This design was run with modified .lib files in place of the original ASAP7 PDK's. Gate delays, capacitances and power were changed (see the excerpt below), so these are not the results of the original ASAP7. The PDK's .lef, .gds and wire RC files are unchanged.

===== src/rtl/mult_serial_ctrl.sv =====
// -----------------------------------------------------------------------------
// mult_serial_ctrl
//
// Sequencer for an external combinational multiplier. Operands A and B are
// shifted in LSB first from two pins and presented in parallel to the
// multiplier. After a programmable settle time the product is captured and
// shifted back out LSB first with a valid strobe, followed by a one-cycle
// done pulse.
//
// State flow: IDLE -> LOAD -> SETTLE -> UNLOAD -> DONE -> IDLE
//
// Parameters:
//   OP_W        operand width; product width is 2*OP_W
//   SETTLE_CYC  whole cycles between last operand bit and product capture
//               (0..15); SETTLE therefore lasts SETTLE_CYC+1 cycles
//
// Ports:
//   wb_clk_i     clock, all logic on the rising edge
//   wb_rst_i     synchronous active-high reset
//   start_i      begin a transaction (honoured only in IDLE)
//   a_bit_i      serial operand A, LSB first
//   b_bit_i      serial operand B, LSB first
//   mult_a_o     parallel operand A to the multiplier
//   mult_b_o     parallel operand B to the multiplier
//   mult_p_i     product from the multiplier
//   busy_o       high whenever the sequencer is not in IDLE
//   p_bit_o      serial product bit, low lane
//   p_bit_hi_o   serial product bit, high lane (0 unless dual-lane build)
//   p_valid_o    p_bit_o / p_bit_hi_o carry a valid bit this cycle
//   done_o       one-cycle pulse after the final product bit
//
// Build option:
//   MULT_DUAL_LANE_EN  when defined, the product leaves on two lanes at once:
//                      p_bit_o carries the low half and p_bit_hi_o the high
//                      half, so UNLOAD lasts OP_W cycles instead of 2*OP_W.
// -----------------------------------------------------------------------------
module mult_serial_ctrl #(
  parameter int OP_W       = 16,
  parameter int SETTLE_CYC = 2
) (
  input  logic              wb_clk_i,
  input  logic              wb_rst_i,
  input  logic              start_i,
  input  logic              a_bit_i,
  input  logic              b_bit_i,
  output logic [OP_W-1:0]   mult_a_o,
  output logic [OP_W-1:0]   mult_b_o,
  input  logic [2*OP_W-1:0] mult_p_i,
  output logic              busy_o,
  output logic              p_bit_o,
  output logic              p_bit_hi_o,
  output logic              p_valid_o,
  output logic              done_o
);

  localparam int P_W = 2 * OP_W;

`ifdef MULT_DUAL_LANE_EN
  localparam int UNLOAD_LEN = OP_W;
`else
  localparam int UNLOAD_LEN = P_W;
`endif

  // One counter serves LOAD, SETTLE and UNLOAD; size it for the longest phase.
  localparam int CNT_MAX = (P_W > SETTLE_CYC + 1) ? P_W : SETTLE_CYC + 1;
  localparam int CNT_W   = $clog2(CNT_MAX + 1);

  localparam logic [CNT_W-1:0] LOAD_LAST   = CNT_W'(OP_W - 1);
  localparam logic [CNT_W-1:0] SETTLE_LAST = CNT_W'(SETTLE_CYC);
  localparam logic [CNT_W-1:0] UNLOAD_LAST = CNT_W'(UNLOAD_LEN - 1);
  localparam logic [CNT_W-1:0] CNT_ONE     = CNT_W'(1);

  typedef enum logic [2:0] {
    S_IDLE,
    S_LOAD,
    S_SETTLE,
    S_UNLOAD,
    S_DONE
  } state_e;

  state_e            state_q, state_d;
  logic [CNT_W-1:0]  cnt_q, cnt_d;
  logic [OP_W-1:0]   a_q, a_d;
  logic [OP_W-1:0]   b_q, b_d;
  logic [P_W-1:0]    p_q, p_d;
  logic              p_bit_q, p_bit_d;
  logic              p_hi_q, p_hi_d;
  logic              p_valid_q, p_valid_d;
  logic              done_q, done_d;
  logic [OP_W-1:0]   bit_mask;

  // Selects operand bit position cnt_q during LOAD.
  assign bit_mask = OP_W'(1) << cnt_q;

  // ---------------------------------------------------------------------------
  // Next-state and output logic
  // ---------------------------------------------------------------------------
  always_comb begin
    // NOTE: every signal written here gets a default first, so no path can
    // leave one unassigned and infer a latch.
    state_d   = state_q;
    cnt_d     = cnt_q;
    a_d       = a_q;
    b_d       = b_q;
    p_d       = p_q;
    p_bit_d   = 1'b0;
    p_hi_d    = 1'b0;
    p_valid_d = 1'b0;
    done_d    = 1'b0;

    unique case (state_q)
      S_IDLE: begin
        // Operand pins are not sampled on the start edge.
        if (start_i) begin
          a_d     = '0;
          b_d     = '0;
          cnt_d   = '0;
          state_d = S_LOAD;
        end
      end

      S_LOAD: begin
        // Registers were cleared on start, so OR-ing in each bit is enough.
        if (a_bit_i) a_d = a_q | bit_mask;
        if (b_bit_i) b_d = b_q | bit_mask;
        if (cnt_q == LOAD_LAST) begin
          cnt_d   = '0;
          state_d = S_SETTLE;
        end else begin
          cnt_d = cnt_q + CNT_ONE;
        end
      end

      S_SETTLE: begin
        if (cnt_q == SETTLE_LAST) begin
          p_d     = mult_p_i;
          cnt_d   = '0;
          state_d = S_UNLOAD;
        end else begin
          cnt_d = cnt_q + CNT_ONE;
        end
      end

      S_UNLOAD: begin
        // The product register shifts right, so bit 0 is always p_reg[cnt]
        // and bit OP_W is p_reg[OP_W+cnt] of the captured word.
        p_valid_d = 1'b1;
        p_bit_d   = p_q[0];
`ifdef MULT_DUAL_LANE_EN
        p_hi_d    = p_q[OP_W];
`endif
        p_d       = p_q >> 1;
        if (cnt_q == UNLOAD_LAST) begin
          cnt_d   = '0;
          state_d = S_DONE;
        end else begin
          cnt_d = cnt_q + CNT_ONE;
        end
      end

      S_DONE: begin
        // start_i is deliberately ignored here; it is not queued.
        done_d  = 1'b1;
        state_d = S_IDLE;
      end

      default: begin
        state_d = S_IDLE;
      end
    endcase
  end

  // ---------------------------------------------------------------------------
  // State register
  // ---------------------------------------------------------------------------
  always_ff @(posedge wb_clk_i) begin
    // NOTE: sequential state uses non-blocking assignments so every register
    // samples the pre-edge values regardless of evaluation order.
    if (wb_rst_i) begin
      state_q   <= S_IDLE;
      cnt_q     <= '0;
      a_q       <= '0;
      b_q       <= '0;
      p_q       <= '0;
      p_bit_q   <= 1'b0;
      p_hi_q    <= 1'b0;
      p_valid_q <= 1'b0;
      done_q    <= 1'b0;
    end else begin
      state_q   <= state_d;
      cnt_q     <= cnt_d;
      a_q       <= a_d;
      b_q       <= b_d;
      p_q       <= p_d;
      p_bit_q   <= p_bit_d;
      p_hi_q    <= p_hi_d;
      p_valid_q <= p_valid_d;
      done_q    <= done_d;
    end
  end

  assign mult_a_o   = a_q;
  assign mult_b_o   = b_q;
  assign busy_o     = (state_q != S_IDLE);
  assign p_bit_o    = p_bit_q;
  assign p_bit_hi_o = p_hi_q;
  assign p_valid_o  = p_valid_q;
  assign done_o     = done_q;

endmodule


===== config.mk =====
export PLATFORM = asap7
export DESIGN_NAME = mult_serial_ctrl
export DESIGN_NICKNAME = d
export VERILOG_FILES = /design/src/rtl/mult_serial_ctrl.sv
export SDC_FILE = /design/constraint.sdc
export NUM_CORES = 1
export LEC_CHECK = 0
export BC_NLDM_LIB_FILES = /design/modified/asap7sc7p5t_AO_RVT_FF_nldm_211120.lib /design/modified/asap7sc7p5t_INVBUF_RVT_FF_nldm_220122.lib /design/modified/asap7sc7p5t_OA_RVT_FF_nldm_211120.lib /design/modified/asap7sc7p5t_SIMPLE_RVT_FF_nldm_211120.lib /design/modified/asap7sc7p5t_SEQ_RVT_FF_nldm_220123.lib
export BUFFER_PORTS_ARGS = -buffer_cell BUFx2_ASAP7_75t_R
export CORE_UTILIZATION = 51
export CORNER = BC
export CTS_CLUSTER_SIZE = 16
export DETAILED_ROUTE_END_ITERATION = 8
export GPL_ROUTABILITY_DRIVEN = 1
export GPL_TIMING_DRIVEN = 0
export PLACE_DENSITY_LB_ADDON = 0.3
export SYNTH_ARGS = -nofsm -noshare
export SYNTH_HDL_FRONTEND = slang
export SYNTH_SLANG_ARGS = --single-unit

===== constraint.sdc =====
# times in ps, capacitances in fF
create_clock -name wb_clk_i -period 280 [get_ports wb_clk_i]
set_clock_uncertainty 20 [all_clocks]
set_input_delay 28 -clock wb_clk_i [delete_from_list [all_inputs] [get_ports wb_clk_i]]
set_output_delay 28 -clock wb_clk_i [all_outputs]
set_load 1 [all_outputs]

===== asap7_excerpts/config.mk =====
# Some lines of asap7/config.mk
# The design's config.mk overrides what is set with ?=.
export DONT_USE_CELLS          = *x1p*_ASAP7* *xp*_ASAP7*
export DONT_USE_CELLS          += SDF* ICG*
export MIN_ROUTING_LAYER       ?= M2
export MIN_CLK_ROUTING_LAYER   ?= M4
export MAX_ROUTING_LAYER       ?= M7

===== asap7_excerpts/tech.lef =====
# Some lines of asap7/lef/asap7_tech_1x_201209.lef
LAYER M1
  TYPE ROUTING ;
  DIRECTION VERTICAL ;
  PITCH 0.036 ;
  WIDTH 0.018 ;
END M1
LAYER M2
  TYPE ROUTING ;
  DIRECTION HORIZONTAL ;
  WIDTH 0.018 ;
  PITCH 0.045 0.036 ;
END M2
LAYER M3
  TYPE ROUTING ;
  DIRECTION VERTICAL ;
  PITCH 0.036 ;
  WIDTH 0.018 ;
END M3
LAYER M4
  TYPE ROUTING ;
  DIRECTION HORIZONTAL ;
  PITCH 0.048 ;
  WIDTH 0.024 ;
END M4
LAYER M5
  TYPE ROUTING ;
  DIRECTION VERTICAL ;
  PITCH 0.048 ;
  WIDTH 0.024 ;
END M5
LAYER M6
  TYPE ROUTING ;
  DIRECTION HORIZONTAL ;
  PITCH 0.064 ;
  WIDTH 0.032 ;
END M6
LAYER M7
  TYPE ROUTING ;
  DIRECTION VERTICAL ;
  PITCH 0.064 ;
  WIDTH 0.032 ;
  TYPE ROUTING ;
  DIRECTION VERTICAL ;
END M7
# Some lines of asap7/lef/asap7sc7p5t_28_R_1x_220121a.lef
SITE asap7sc7p5t
  CLASS CORE ;
  SIZE 0.054 BY 0.270 ;
END asap7sc7p5t

===== asap7_excerpts/setRC.tcl =====
# Some lines of asap7/setRC.tcl
# Resistance in kohm and capacitance in fF, per um of wire. Final timing uses extracted values instead.
set_layer_rc -layer M2 -resistance 4.62311E-02 -capacitance 1.84542E-01
set_layer_rc -layer M3 -resistance 3.63251E-02 -capacitance 1.53955E-01
set_layer_rc -layer M4 -resistance 2.03083E-02 -capacitance 1.89434E-01
set_layer_rc -layer M5 -resistance 1.93005E-02 -capacitance 1.71593E-01
set_layer_rc -layer M6 -resistance 1.18619E-02 -capacitance 1.76146E-01
set_layer_rc -layer M7 -resistance 1.25311E-02 -capacitance 1.47030E-01
set_wire_rc -signal -resistance 3.23151E-02 -capacitance 1.73323E-01
set_wire_rc -clock -resistance 5.13971E-02 -capacitance 1.44549E-01

===== asap7_excerpts/modified/cells.lib =====
/* Modified .lib (not the original ASAP7 values) */
/* An excerpt, not the whole library; the values are the modified ones that the flow read. It holds,
   for a selection of cell families, the type with the most instances after synthesis (run 1). Some
   cells of the worst setup path after layout (run 1) are included. Delay tables are given for some
   arcs of that path, cut to the rows and columns near its slews and loads. Where several tables fit
   an arc's edges, the slowest sets its delay; tables that set no delay on this path are left out.
   Further tables are examples, with their first few index points only. Units and nominal
   conditions, the same in each file, are given once. Other cells, attributes and tables are
   omitted. */
/* /design/modified/asap7sc7p5t_AO_RVT_FF_nldm_211120.lib (modified) */
library (asap7sc7p5t_AO_RVT_FF_nldm_211120) {
  delay_model : table_lookup;
  capacitive_load_unit (1,ff);
  leakage_power_unit : "1pW";
  time_unit : "1ps";
  voltage_unit : "1V";
  input_threshold_pct_fall : 50;
  input_threshold_pct_rise : 50;
  nom_voltage : 0.77;
  output_threshold_pct_fall : 50;
  output_threshold_pct_rise : 50;
  slew_lower_threshold_pct_fall : 10;
  slew_lower_threshold_pct_rise : 10;
  slew_upper_threshold_pct_fall : 90;
  slew_upper_threshold_pct_rise : 90;
  lu_table_template (delay_template_7x7_x1) {
    variable_1 : input_net_transition;
    variable_2 : total_output_net_capacitance;
  }
  power_lut_template (power_template_7x7_x1) {
    variable_1 : input_transition_time;
    variable_2 : total_output_net_capacitance;
  }
  cell (AOI211x1_ASAP7_75t_R) {
    area : 0.17496;
    leakage_power () {
      value : 86.957;
    }
    pin (Y) {
      direction : output;
      function : "(!A1 * !B * !C) + (!A2 * !B * !C)";
      timing () {
        related_pin : "B";
        timing_sense : negative_unate;
        timing_type : combinational;
        when : "(!A1 * A2 * !C)";
        cell_fall (delay_template_7x7_x1) {
          index_1 ("5, 10, 20, 40");
          index_2 ("0.72, 1.44, 2.88");
          values ( \
            "7.33495, 9.30576, 13.1438", \
            "9.06524, 11.0442, 14.8737", \
            "11.6406, 14.1514, 18.4838", \
            "15.0565, 18.4208, 24.0949" \
          );
        }
      }
      internal_power () {
        related_pin : "C";
        when : "(!A1 * !A2 * !B)";
        rise_power (power_template_7x7_x1) {
          index_1 ("5, 10");
          index_2 ("0.72, 1.44, 2.88");
          values ( \
            "0.206859, 0.210465, 0.213714", \
            "0.202244, 0.204694, 0.208042" \
          );
        }
      }
    }
    pin (A1) {
      direction : input;
      capacitance : 0.723458;
      rise_capacitance : 0.716609;
      fall_capacitance : 0.723458;
    }
    pin (A2) {
      direction : input;
      capacitance : 0.78763;
      rise_capacitance : 0.775138;
      fall_capacitance : 0.78763;
    }
    pin (B) {
      direction : input;
      capacitance : 0.770308;
      rise_capacitance : 0.757422;
      fall_capacitance : 0.770308;
    }
    pin (C) {
      direction : input;
      capacitance : 0.837147;
      rise_capacitance : 0.837147;
      fall_capacitance : 0.835844;
    }
  }
}
/* /design/modified/asap7sc7p5t_INVBUF_RVT_FF_nldm_220122.lib (modified) */
library (asap7sc7p5t_INVBUF_RVT_FF_nldm_211120) {
  lu_table_template (delay_template_7x7_x1) {
    variable_1 : input_net_transition;
    variable_2 : total_output_net_capacitance;
  }
  cell (BUFx12f_ASAP7_75t_R) {
    area : 0.26244;
    pin (Y) {
      direction : output;
      function : "A";
      timing () {
        related_pin : "A";
        timing_sense : positive_unate;
        timing_type : combinational;
        cell_fall (delay_template_7x7_x1) {
          index_1 ("10, 20, 40, 80");
          index_2 ("11.52, 23.04, 46.08");
          values ( \
            "30.8939, 36.7086, 46.9654", \
            "36.8803, 42.7294, 53.0141", \
            "45.6911, 51.7338, 62.1977", \
            "58.0639, 64.4441, 75.2228" \
          );
        }
      }
    }
    pin (A) {
      direction : input;
      capacitance : 2.6798;
      rise_capacitance : 2.6798;
      fall_capacitance : 2.67482;
    }
  }
  cell (BUFx2_ASAP7_75t_R) {
    area : 0.0729;
    leakage_power () {
      value : 153.952;
    }
    pin (Y) {
      direction : output;
      function : "A";
    }
    pin (A) {
      direction : input;
      capacitance : 0.594353;
      rise_capacitance : 0.594353;
      fall_capacitance : 0.594007;
    }
  }
  cell (INVx1_ASAP7_75t_R) {
    area : 0.04374;
    leakage_power () {
      value : 41.4226;
    }
    pin (Y) {
      direction : output;
      function : "!A";
      timing () {
        related_pin : "A";
        timing_sense : negative_unate;
        timing_type : combinational;
        cell_rise (delay_template_7x7_x1) {
          index_1 ("5, 10, 20");
          index_2 ("0.72, 1.44, 2.88");
          values ( \
            "7.72209, 10.6583, 16.4079", \
            "9.9196, 13.1586, 18.8823", \
            "13.0295, 17.3319, 24.1115" \
          );
        }
      }
    }
    pin (A) {
      direction : input;
      capacitance : 0.663205;
      rise_capacitance : 0.663168;
      fall_capacitance : 0.663205;
    }
  }
}
/* /design/modified/asap7sc7p5t_OA_RVT_FF_nldm_211120.lib (modified) */
library (asap7sc7p5t_OA_RVT_FF_nldm_211120) {
  lu_table_template (delay_template_7x7_x1) {
    variable_1 : input_net_transition;
    variable_2 : total_output_net_capacitance;
  }
  power_lut_template (power_template_7x7_x1) {
    variable_1 : input_transition_time;
    variable_2 : total_output_net_capacitance;
  }
  cell (OA211x2_ASAP7_75t_R) {
    area : 0.11664;
    leakage_power () {
      value : 99.9817;
    }
    pin (Y) {
      direction : output;
      function : "(A1 * B * C) + (A2 * B * C)";
      timing () {
        related_pin : "B";
        timing_sense : positive_unate;
        timing_type : combinational;
        when : "(A1 * !A2 * C)";
        cell_rise (delay_template_7x7_x1) {
          index_1 ("5, 10, 20");
          index_2 ("1.44, 2.88, 5.76");
          values ( \
            "24.1822, 27.6594, 33.4392", \
            "25.4157, 28.8918, 34.6741", \
            "27.9992, 31.4759, 37.2534" \
          );
        }
      }
      internal_power () {
        related_pin : "C";
        when : "(!A1 * A2 * B)";
        rise_power (power_template_7x7_x1) {
          index_1 ("5, 10, 20");
          index_2 ("1.44, 2.88, 5.76");
          values ( \
            "0.164472, 0.168772, 0.17539", \
            "0.162947, 0.167101, 0.173776", \
            "0.161054, 0.164563, 0.16661" \
          );
        }
      }
    }
    pin (A1) {
      direction : input;
      capacitance : 0.400463;
      rise_capacitance : 0.397113;
      fall_capacitance : 0.400463;
    }
    pin (A2) {
      direction : input;
      capacitance : 0.42211;
      rise_capacitance : 0.42185;
      fall_capacitance : 0.42211;
    }
    pin (B) {
      direction : input;
      capacitance : 0.323393;
      rise_capacitance : 0.323393;
      fall_capacitance : 0.318415;
    }
    pin (C) {
      direction : input;
      capacitance : 0.330973;
      rise_capacitance : 0.330973;
      fall_capacitance : 0.324965;
    }
  }
}
/* /design/modified/asap7sc7p5t_SIMPLE_RVT_FF_nldm_211120.lib (modified) */
library (asap7sc7p5t_SIMPLE_RVT_FF_nldm_250407) {
  lu_table_template (delay_template_7x7) {
    variable_1 : input_net_transition;
    variable_2 : total_output_net_capacitance;
  }
  cell (AND3x1_ASAP7_75t_R) {
    area : 0.08748;
    cell_leakage_power : 67.7064;
    leakage_power () {
      value : 67.7064;
    }
    pin (Y) {
      direction : output;
      function : "(A * B * C)";
      timing () {
        related_pin : "A";
        timing_sense : positive_unate;
        timing_type : combinational;
        cell_rise (delay_template_7x7) {
          index_1 ("5, 10, 20");
          index_2 ("0.72, 1.44, 2.88");
          values ( \
            "16.8361, 19.5724, 24.2448", \
            "18.1783, 20.8994, 25.5646", \
            "20.8389, 23.5743, 28.2541" \
          );
        }
      }
    }
    pin (A) {
      direction : input;
      capacitance : 0.542257;
      rise_capacitance : 0.54151;
      fall_capacitance : 0.542257;
    }
    pin (B) {
      direction : input;
      capacitance : 0.508331;
      rise_capacitance : 0.508331;
      fall_capacitance : 0.499059;
    }
    pin (C) {
      direction : input;
      capacitance : 0.535696;
      rise_capacitance : 0.535696;
      fall_capacitance : 0.525787;
    }
  }
  cell (NAND2x1_ASAP7_75t_R) {
    area : 0.08748;
    cell_leakage_power : 78.1344;
    leakage_power () {
      value : 78.1344;
    }
    pin (Y) {
      direction : output;
      function : "(!A) + (!B)";
      timing () {
        related_pin : "B";
        timing_sense : negative_unate;
        timing_type : combinational;
        cell_rise (delay_template_7x7) {
          index_1 ("10, 20, 40");
          index_2 ("0.72, 1.44");
          values ( \
            "9.44268, 11.9988", \
            "12.1559, 15.5364", \
            "16.1289, 20.5579" \
          );
        }
      }
    }
    pin (A) {
      direction : input;
      capacitance : 1.10056;
      rise_capacitance : 1.10056;
      fall_capacitance : 1.06622;
    }
    pin (B) {
      direction : input;
      capacitance : 1.10216;
      rise_capacitance : 1.10052;
      fall_capacitance : 1.10216;
    }
  }
  cell (NOR2x1_ASAP7_75t_R) {
    area : 0.08748;
    cell_leakage_power : 75.6903;
    leakage_power () {
      value : 75.6903;
    }
    pin (Y) {
      direction : output;
      function : "(!A * !B)";
      timing () {
        related_pin : "A";
        timing_sense : negative_unate;
        timing_type : combinational;
        cell_rise (delay_template_7x7) {
          index_1 ("5, 10");
          index_2 ("0.72, 1.44, 2.88");
          values ( \
            "10.1594, 12.9879, 18.5201", \
            "11.9842, 14.903, 20.4629" \
          );
        }
      }
    }
    pin (A) {
      direction : input;
      capacitance : 1.04586;
      rise_capacitance : 1.01064;
      fall_capacitance : 1.04586;
    }
    pin (B) {
      direction : input;
      capacitance : 1.06002;
      rise_capacitance : 1.06002;
      fall_capacitance : 1.05814;
    }
  }
  cell (OR3x2_ASAP7_75t_R) {
    area : 0.10206;
    pin (Y) {
      direction : output;
      function : "(A) + (B) + (C)";
      timing () {
        related_pin : "C";
        timing_sense : positive_unate;
        timing_type : combinational;
        cell_fall (delay_template_7x7) {
          index_1 ("10, 20");
          index_2 ("2.88, 5.76");
          values ( \
            "54.225, 63.2769", \
            "57.4802, 66.5455" \
          );
        }
      }
    }
    pin (A) {
      direction : input;
      capacitance : 0.536748;
      rise_capacitance : 0.536748;
      fall_capacitance : 0.5359;
    }
    pin (B) {
      direction : input;
      capacitance : 0.50277;
      rise_capacitance : 0.493059;
      fall_capacitance : 0.50277;
    }
    pin (C) {
      direction : input;
      capacitance : 0.527595;
      rise_capacitance : 0.516902;
      fall_capacitance : 0.527595;
    }
  }
  cell (OR4x1_ASAP7_75t_R) {
    area : 0.10206;
    cell_leakage_power : 92.8745;
    leakage_power () {
      value : 92.8745;
    }
    pin (Y) {
      direction : output;
      function : "(A) + (B) + (C) + (D)";
    }
    pin (A) {
      direction : input;
      capacitance : 0.538683;
      rise_capacitance : 0.538683;
      fall_capacitance : 0.537412;
    }
    pin (B) {
      direction : input;
      capacitance : 0.503189;
      rise_capacitance : 0.493758;
      fall_capacitance : 0.503189;
    }
    pin (C) {
      direction : input;
      capacitance : 0.502114;
      rise_capacitance : 0.491726;
      fall_capacitance : 0.502114;
    }
    pin (D) {
      direction : input;
      capacitance : 0.516963;
      rise_capacitance : 0.505669;
      fall_capacitance : 0.516963;
    }
  }
  cell (TIELOx1_ASAP7_75t_R) {
    area : 0.04374;
    cell_leakage_power : 2.42719;
    leakage_power () {
      value : 2.42719;
    }
    pin (L) {
      direction : output;
      function : "0";
    }
  }
}
/* /design/modified/asap7sc7p5t_SEQ_RVT_FF_nldm_220123.lib (modified) */
library (asap7sc7p5t_SEQ_RVT_FF_nldm_220123) {
  lu_table_template (delay_template_7x7) {
    variable_1 : input_net_transition;
    variable_2 : total_output_net_capacitance;
  }
  power_lut_template (passive_power_template_7x1) {
    variable_1 : input_transition_time;
  }
  cell (DFFHQNx1_ASAP7_75t_R) {
    area : 0.2916;
    leakage_power () {
      value : 164.261;
    }
    pin (QN) {
      direction : output;
      function : "IQN";
    }
    pin (CLK) {
      direction : input;
      capacitance : 0.50113;
      rise_capacitance : 0.496751;
      fall_capacitance : 0.50113;
      internal_power () {
        when : "(!D * !QN)";
        fall_power (passive_power_template_7x1) {
          index_1 ("5, 10, 20");
          values ( \
            "0.525555, 0.521313, 0.517537" \
          );
        }
      }
    }
    pin (D) {
      direction : input;
      capacitance : 0.596496;
      rise_capacitance : 0.596496;
      fall_capacitance : 0.594486;
    }
    ff (IQN,IQNN) {
      clocked_on : "CLK";
      next_state : "!D";
    }
  }
  cell (DFFHQNx2_ASAP7_75t_R) {
    area : 0.30618;
    pin (QN) {
      direction : output;
      function : "IQN";
      timing () {
        related_pin : "CLK";
        timing_sense : non_unate;
        timing_type : rising_edge;
        cell_fall (delay_template_7x7) {
          index_1 ("40, 80");
          index_2 ("2.88, 5.76");
          values ( \
            "57.445, 64.6161", \
            "63.1379, 70.3194" \
          );
        }
      }
    }
    pin (CLK) {
      direction : input;
      capacitance : 0.501081;
      rise_capacitance : 0.496718;
      fall_capacitance : 0.501081;
    }
    pin (D) {
      direction : input;
      capacitance : 0.596691;
      rise_capacitance : 0.596691;
      fall_capacitance : 0.594655;
    }
    ff (IQN,IQNN) {
      clocked_on : "CLK";
      next_state : "!D";
    }
  }
}

# results with the modified .lib
* Cells and area after synthesis (run 1), for the excerpt's cell types *
instances and area
  library cell                   count  total area (µm²)
  DFFHQNx1                       76     22.162
  INVx1                          49     2.143
  NOR2x1                         42     3.674
  OA211x2                        37     4.316
  NAND2x1                        37     3.237
  AOI211x1                       32     5.599
  BUFx2                          20     1.458
  AND3x1                         11     0.962
  OR4x1                          5      0.510
  TIELOx1                        1      0.044
  types not in the excerpt (16)  95     10.191
  total                          405    54.296

* Slew, load and delay along the final worst setup path (run 1) *
With extracted wires. A load is pins plus wire; the timer also models wire resistance, so a delay can differ from the table's value at that load.

start of the path
  path kind = flip-flop to flip-flop
  launch clock arrival = 102.4 ps

arc by arc
  library cell  timing arc  edge in and out  wire delay to the input (ps)  slew at the input (ps)  load capacitance (fF)  arc delay (ps)  arrival at the output (ps)
  DFFHQNx2      CLK->QN     rise->fall       0.0                           59.7                    3.53                   61.8            164.2
  BUFx6f        A->Y        fall->fall       0.2                           25.4                    5.33                   37.4            201.8
  OR3x2         C->Y        fall->fall       0.5                           17.3                    4.85                   62.6            264.9
  BUFx6f        A->Y        fall->fall       0.3                           37.7                    9.35                   46.5            311.7
  BUFx12f       A->Y        fall->fall       1.7                           26.2                    12.17                  39.2            352.5
  NAND2x1       B->Y        fall->rise       2.1                           21.9                    0.85                   13.1            367.8
  OA211x2       B->Y        rise->rise       0.1                           14.3                    1.05                   25.6            393.5
  AOI211x1      B->Y        rise->fall       0.1                           11.0                    0.73                   9.4             402.9

end of the path
  data arrival time = 403.0 ps
  data required time = 356.6 ps
  path slack = -46.4 ps

# results with the modified .lib
==> flow_metrics.tcl, run 1 <==
set metrics [dict create \
    ys_top_cells_by_count "DFFHQNx1 (76), INVx1 (49), NOR2x1 (42), NAND2x1 (37), OA211x2 (37)" \
    num_vias 4332 \
    clock_latency_ps 102 \
    die-area_um2 152 \
    post-route-min-period_ps 326 \
    drc 0 \
    p_leak_uw 0.0700 \
    h-tree-depth 3 \
    status "finished with violations" \
    cp-end-kind "register" \
    ys_top_cells_by_area "DFFHQNx1 (41%), AOI211x1 (10%), OA211x2 (7.9%)" \
    synth_top_cell_area_share_pct 40.8 \
    worstHoldPathType "in2reg" \
    cts_tree "done" \
    hold_viol 0 \
    synthCells 405 \
    gp_congestion 0.521 \
    synth_cell_types 26 \
    syn_nets 442 \
    row_count 37 \
    ys_seq_elements 76 \
    avgSynthCellArea_um2 0.134 \
    cts.clk_slew.worst_paths_ps 60 \
    grt_max_degree 14 \
    start_kind "register" \
    relSlewSlack_pct 74.7 \
    synthArstFlopShare_pct 0 \
    post-synth-top-count-cell "DFFHQNx1" \
    fp.dieH_um 12.3 \
    numCtsBuffers 9 \
    drive_gt1_share_pct 50.3 \
    yosysWarnings 1 \
    grt.total_usage_pct 9.50 \
    cap_viol_max_count 0 \
    routedWlPerCell_um 1.77 \
    worst_pin_slew_ps 80.9 \
    wl_um 1180 \
    antenna_left 0 \
    port-buffer-count 71 \
    peakVddDrop_uv 4870 \
    utilization_pct 70.6 \
    clock.fmax_mhz 3060 \
    core_um2 102 \
    fin_crit_sh_pct 117 \
    drv_slew 0 \
    synth-compound-area-share_pct 28.2 \
    routedLengthm2_um 419 \
    dr_wl_m3_um 610 \
    rsz0062_at_grt "yes" \
    cp_data_required_time_ps 357 \
    grt_pass1_wl_um 1900 \
    first_pass_iters 3 \
    worst-path-max-fanout 10 \
    pre_cts_ws_ps -46.2 \
    synth_ff_type "DFFHQNx1" \
    dp_hpwl_um 762 \
    die_x_um 12.3 \
    synth_comb_area_leader "compound AO/OA/AOI/OAI gates" \
    worstPathArrival_ps 403 \
    vias_per_cell 6.49 \
    clock_sinks 76 \
    yosys.area_share.simple_pct 20.7 \
    multi_input_area_um2 26.6 \
    finalWorstSetupSlack_ps -46.4 \
    fill_cells 484 \
    cellPowerDensity_nw_per_um2 11800 \
    worst-setup-path-type "reg2reg" \
    violations "setup timing" \
    drt_iter0_markers 65 \
    io_pins 74 \
    cts_root_buffer "BUFx2" \
    final.setup.tns_ps -1505 \
    grt_pass1_vias 4178 \
    seq_area_um2 22.2 \
    netlist_area_um2 54.3 \
    clock_path_buffers 2 \
    synth_top_area_cell "DFFHQNx1" \
    initial_core_util_pct 53.0 \
    n_antenna_cell 0 \
    grt_overflow 0 \
    finalSetupViolCount 43 \
    yosys.area_share.adder_pct 0 \
    nets 625 \
    wl_m4_um 99 \
    synth_xor_xnor_area_share_pct 0 \
    area_growth_pct 33.2 \
    yosysSeqAreaShare_pct 40.8 \
]
==> stage by stage <==
stage	instance area, µm²	std cells	hold WS [ps]	total power, µW
floorplan	55.0	405	18.1	533
global placement	62.4	550	19.4	574
detailed placement	62.4	550	19.4	576
CTS	71.2	653	0.609	855
global route	72.3	667	0.306	886
finish	72.3	667	3.64	856
==> final timing paths <==
kind	from	end	slack [ps]	depth (start not counted)
worst max register to register	state_q[1]$_SDFFE_PP0P_	p_q[13]$_SDFFE_PP0P_	-46	7
worst max-delay path	state_q[1]$_SDFFE_PP0P_	p_q[13]$_SDFFE_PP0P_	-46	7
worst min register to register	mult_a_o[7]$_SDFFE_PP0P_	mult_a_o[7]$_SDFFE_PP0P_	21	1
worst min-delay path	mult_p_i[7]	p_q[7]$_SDFFE_PP0P_	4	6
==> layout by cell type (no fill, tap or decap) <==
cell type / instances
AO21x1: 3
AND3x1: 11
BUFx12: 1
INVx1: 47
NAND2x1: 36
OA211x2: 37
BUFx8: 1
OR3x2: 1
AOI211x1: 32
NOR2x1: 42
OR3x1: 3
OR2x2: 3
AND2x2: 6
OR5x1: 3
AND5x1: 3
OR4x1: 5
TIELOx1: 1
BUFx2: 173
BUFx3: 21
INVx2: 3
BUFx6f: 22
INVx6: 1
INVx4: 4
NAND2x2: 3
AND4x1: 6
AND4x2: 1
DFFHQNx2: 4
OA21x2: 15
DFFHQNx1: 72
OAI21x1: 1
AOI21x1: 30
BUFx12f: 2
==> report_power, final <==
part / internal (µW) / total [µW] / leakage [µW] / switching (µW)
combinational: 121 / 267 / 0.0543 / 146
clock: 88.3 / 239 / 0.00182 / 151
sequential: 332 / 350 / 0.0138 / 17.8
==> final cells by class <==
type,instances,area share [%]
buffer,26,4.27
clock buffer,12,1.57
clock inverter,4,0.524
inverter,51,3.20
multi-input combinational,241,36.8
sequential,76,30.7
tap,74,2.98
tie,1,0.0605
timing repair buffer,182,19.9
==> critical path: stages, from the launching register on <==
cell	delay (ps)
DFFHQNx2	62
BUFx6f	37
OR3x2	63
BUFx6f	47
BUFx12f	39
NAND2x1	13
OA211x2	26
AOI211x1	9
==> kinds of logic (layout without fill, tap and decap cells) <==
kind of cell	Yosys count	count (layout)
buf+inv	87	275
compound gates	118	118
flops	76	76
simple gates	123	123
other cells	1	1
==> routing by layer <==
| metal | up-vias | part of all wire (%) | GRT usage, % |
|---|---|---|---|
| M1 | 1739 | - | - |
| M2 | 2322 | 36 | 20.0 |
| M3 | 221 | 52 | 20.1 |
| M4 | 50 | 8.4 | 3.28 |
| M5 | 0 | 4.1 | 2.79 |
| M6 | 0 | 0 | 0 |
| M7 | - | 0 | 0 |
==> registers in the layout, indices dropped and copies added (netlist names) <==
register and count:
p_valid_o 1, mult_a_o 16, cnt_q 6, mult_b_o 16
state_q 3, p_bit_o 1, p_q 32, done_o 1
==> timing repair <==
| item | in CTS | in global routing |
|---|---|---|
| setup endpoints to repair | 72 | 72 |
| cloned | 6 | 0 |
| pin swaps | 23 | 4 |
| setup buffers | 17 | 7 |
| resized for setup | 35 | 3 |
| endpoints found under the hold margin | 76 | 10 |
| hold buffers | 73 | 8 |
No activity file was read; power rests on OpenSTA's default activity.
==> run 2, diff against run 1 <==
Settings changed: SKIP_CTS_REPAIR_TIMING from default to 1.
# results with the modified .lib
==> run 2 against run 1 <==
- the flow finishes with violations (hold timing, setup timing)
- design area is 0.95% lower
- clock power barely moved
- sequential cell count did not move
- final cell count decreased by 0.30%
- utilization fell by 0.67 points
- register-to-register slack barely moved
- non-clock buffer count fell by 2
- global-route usage fell by 1.2 points
- highest routed layer unchanged
==> flow_metrics.tcl, run 2 (synthesis gave the netlist of run 1 again) <==
set metrics [dict create \
    clock_path_buffers 2 \
    drive_gt1_share_pct 49.6 \
    fp.dieH_um 12.3 \
    die_x_um 12.3 \
    finalWorstSetupSlack_ps -46.5 \
    worst-r2r-cell-count 7 \
    worstHoldPathType "in2reg" \
    cts.clk_slew.worst_paths_ps 55 \
    post-route-min-period_ps 327 \
    clock.fmax_mhz 3060 \
    port-buffer-count 71 \
    rrSetupSlack_ps -47 \
    drv_slew 0 \
    min_to "p_q[25]$_SDFFE_PP0P_" \
    row_count 37 \
    largest_reg_flops 32 \
    finalSetupViolCount 42 \
    worstPathArrival_ps 396 \
    worst_pin_slew_ps 82.7 \
    grt_pass1_wl_um 1670 \
    numCtsBuffers 9 \
    gp_congestion 0.521 \
    cp-end-kind "register" \
    violations "hold timing, setup timing" \
    rr_endpoint "state_q[1]$_SDFFE_PP0P_" \
    worstHoldStart "wb_rst_i" \
    p_leak_uw 0.0665 \
    first_pass_iters 3 \
    io_pins 74 \
    r2r-start "cnt_q[2]$_SDFFE_PP0P_" \
    clock_latency_ps 103 \
    drc 0 \
    mostFrequentLayoutCell "BUFx2" \
    worst-setup-path-type "reg2reg" \
    total_power_uw 852 \
    holdWs_ps -6.57 \
    num_vias 4315 \
    grt.total_usage_pct 8.33 \
    final_cells 665 \
    nets 623 \
    n_antenna_cell 0 \
    wl_um 1140 \
    peakVddDrop_uv 4570 \
    dp_hpwl_um 762 \
    largest-register "p_q" \
    clock_sinks 76 \
    dpl.cell_count 550 \
    h-tree-depth 3 \
    fin_crit_sh_pct 117 \
    multi_input_area_um2 26.6 \
    area_growth_pct 32.0 \
    antenna_left 0 \
    cap_viol_max_count 0 \
    drt_iter0_markers 79 \
    grt_overflow 0 \
    fill_cells 497 \
    start_kind "register" \
    grt_pass1_vias 3759 \
    worst-path-max-fanout 7 \
    die-area_um2 152 \
    cellPowerDensity_nw_per_um2 11900 \
    final_area_um2 71.7 \
    cts_tree "done" \
    initial_core_util_pct 53.0 \
    relSlewSlack_pct 74.2 \
    rsz0062_at_grt "yes" \
    final_cell_mix "BUFx2 (175), DFFHQNx1 (74), INVx1 (47)" \
    core_um2 102 \
    final.setup.tns_ps -1501 \
    routedWlPerCell_um 1.71 \
    grt_max_degree 14 \
    cp_data_required_time_ps 350 \
    hold_depth 4 \
    vias_per_cell 6.49 \
    status "finished with violations" \
    placed_cell_area_um2 62.4 \
    hold_viol 2 \
    cts_root_buffer "BUFx2" \
    seq_area_um2 22.2 \
]
==> run 2: cell count changes in the layout (fill, tap and decap cells not counted), sizes merged <==
| cell | before | now |
|---|---|---|
| BUF | 220 | 218 |
==> run 2: layer usage <==
metal,track usage [%],vias to the layer above,wire (µm)
M3,16.9,233,598
M6,0,0,0
M4,3.17,48,103
M5,2.54,0,41
M1,-,1735,-
M7,0,-,0
M2,18.1,2299,397
==> run 2: how the worst max path moves through the flow <==
stage,from,end,slack [ps],cells past startpoint
after floorplan,cnt_q[5]$_SDFFE_PP0P_,state_q[2]$_SDFFE_PP0P_,-26,6
after global placement,state_q[0]$_SDFFE_PP0P_,state_q[2]$_SDFFE_PP0P_,-46,5
after detailed placement,state_q[0]$_SDFFE_PP0P_,state_q[2]$_SDFFE_PP0P_,-46,5
after CTS,state_q[1]$_SDFFE_PP0P_,busy_o,-82,5
after global routing,state_q[0]$_SDFFE_PP0P_,p_q[23]$_SDFFE_PP0P_,-52,6
final,cnt_q[2]$_SDFFE_PP0P_,state_q[1]$_SDFFE_PP0P_,-47,7
==> run 2: layout make-up <==
cell class                 count  area share, %
buffer                        29           4.78
clock buffer                  12           1.59
clock inverter                 4          0.529
inverter                      51           3.23
multi-input combinational    241           37.2
sequential                    76           31.0
tap                           74           3.01
tie                            1         0.0610
timing repair buffer         177           18.7
==> run 2: per-stage QoR <==
| step | setup slack, ps | utilization (%) |
|---|---|---|
| finish | -46.5 | 69.9 |
| floorplan | -26.5 | - |
| detailed placement | -46.2 | 60.9 |
| global placement | -46.4 | 60.9 |
| CTS | -82.4 | 62.3 |
| global route | -51.8 | 69.9 |
==> run 2: worst max-delay path, stage by stage (launching register included) <==
cell and delay, ps:
DFFHQNx1 56, BUFx6f 38, INVx4 11, OR5x1 67
OA211x2 48, BUFx6f 33, NAND2x1 9, AND5x1 32
==> run 2: power breakdown <==
group	switching, µW	total [µW]	internal (µW)
combinational	144	263	118
sequential	17.7	350	332
clock	152	240	88.3
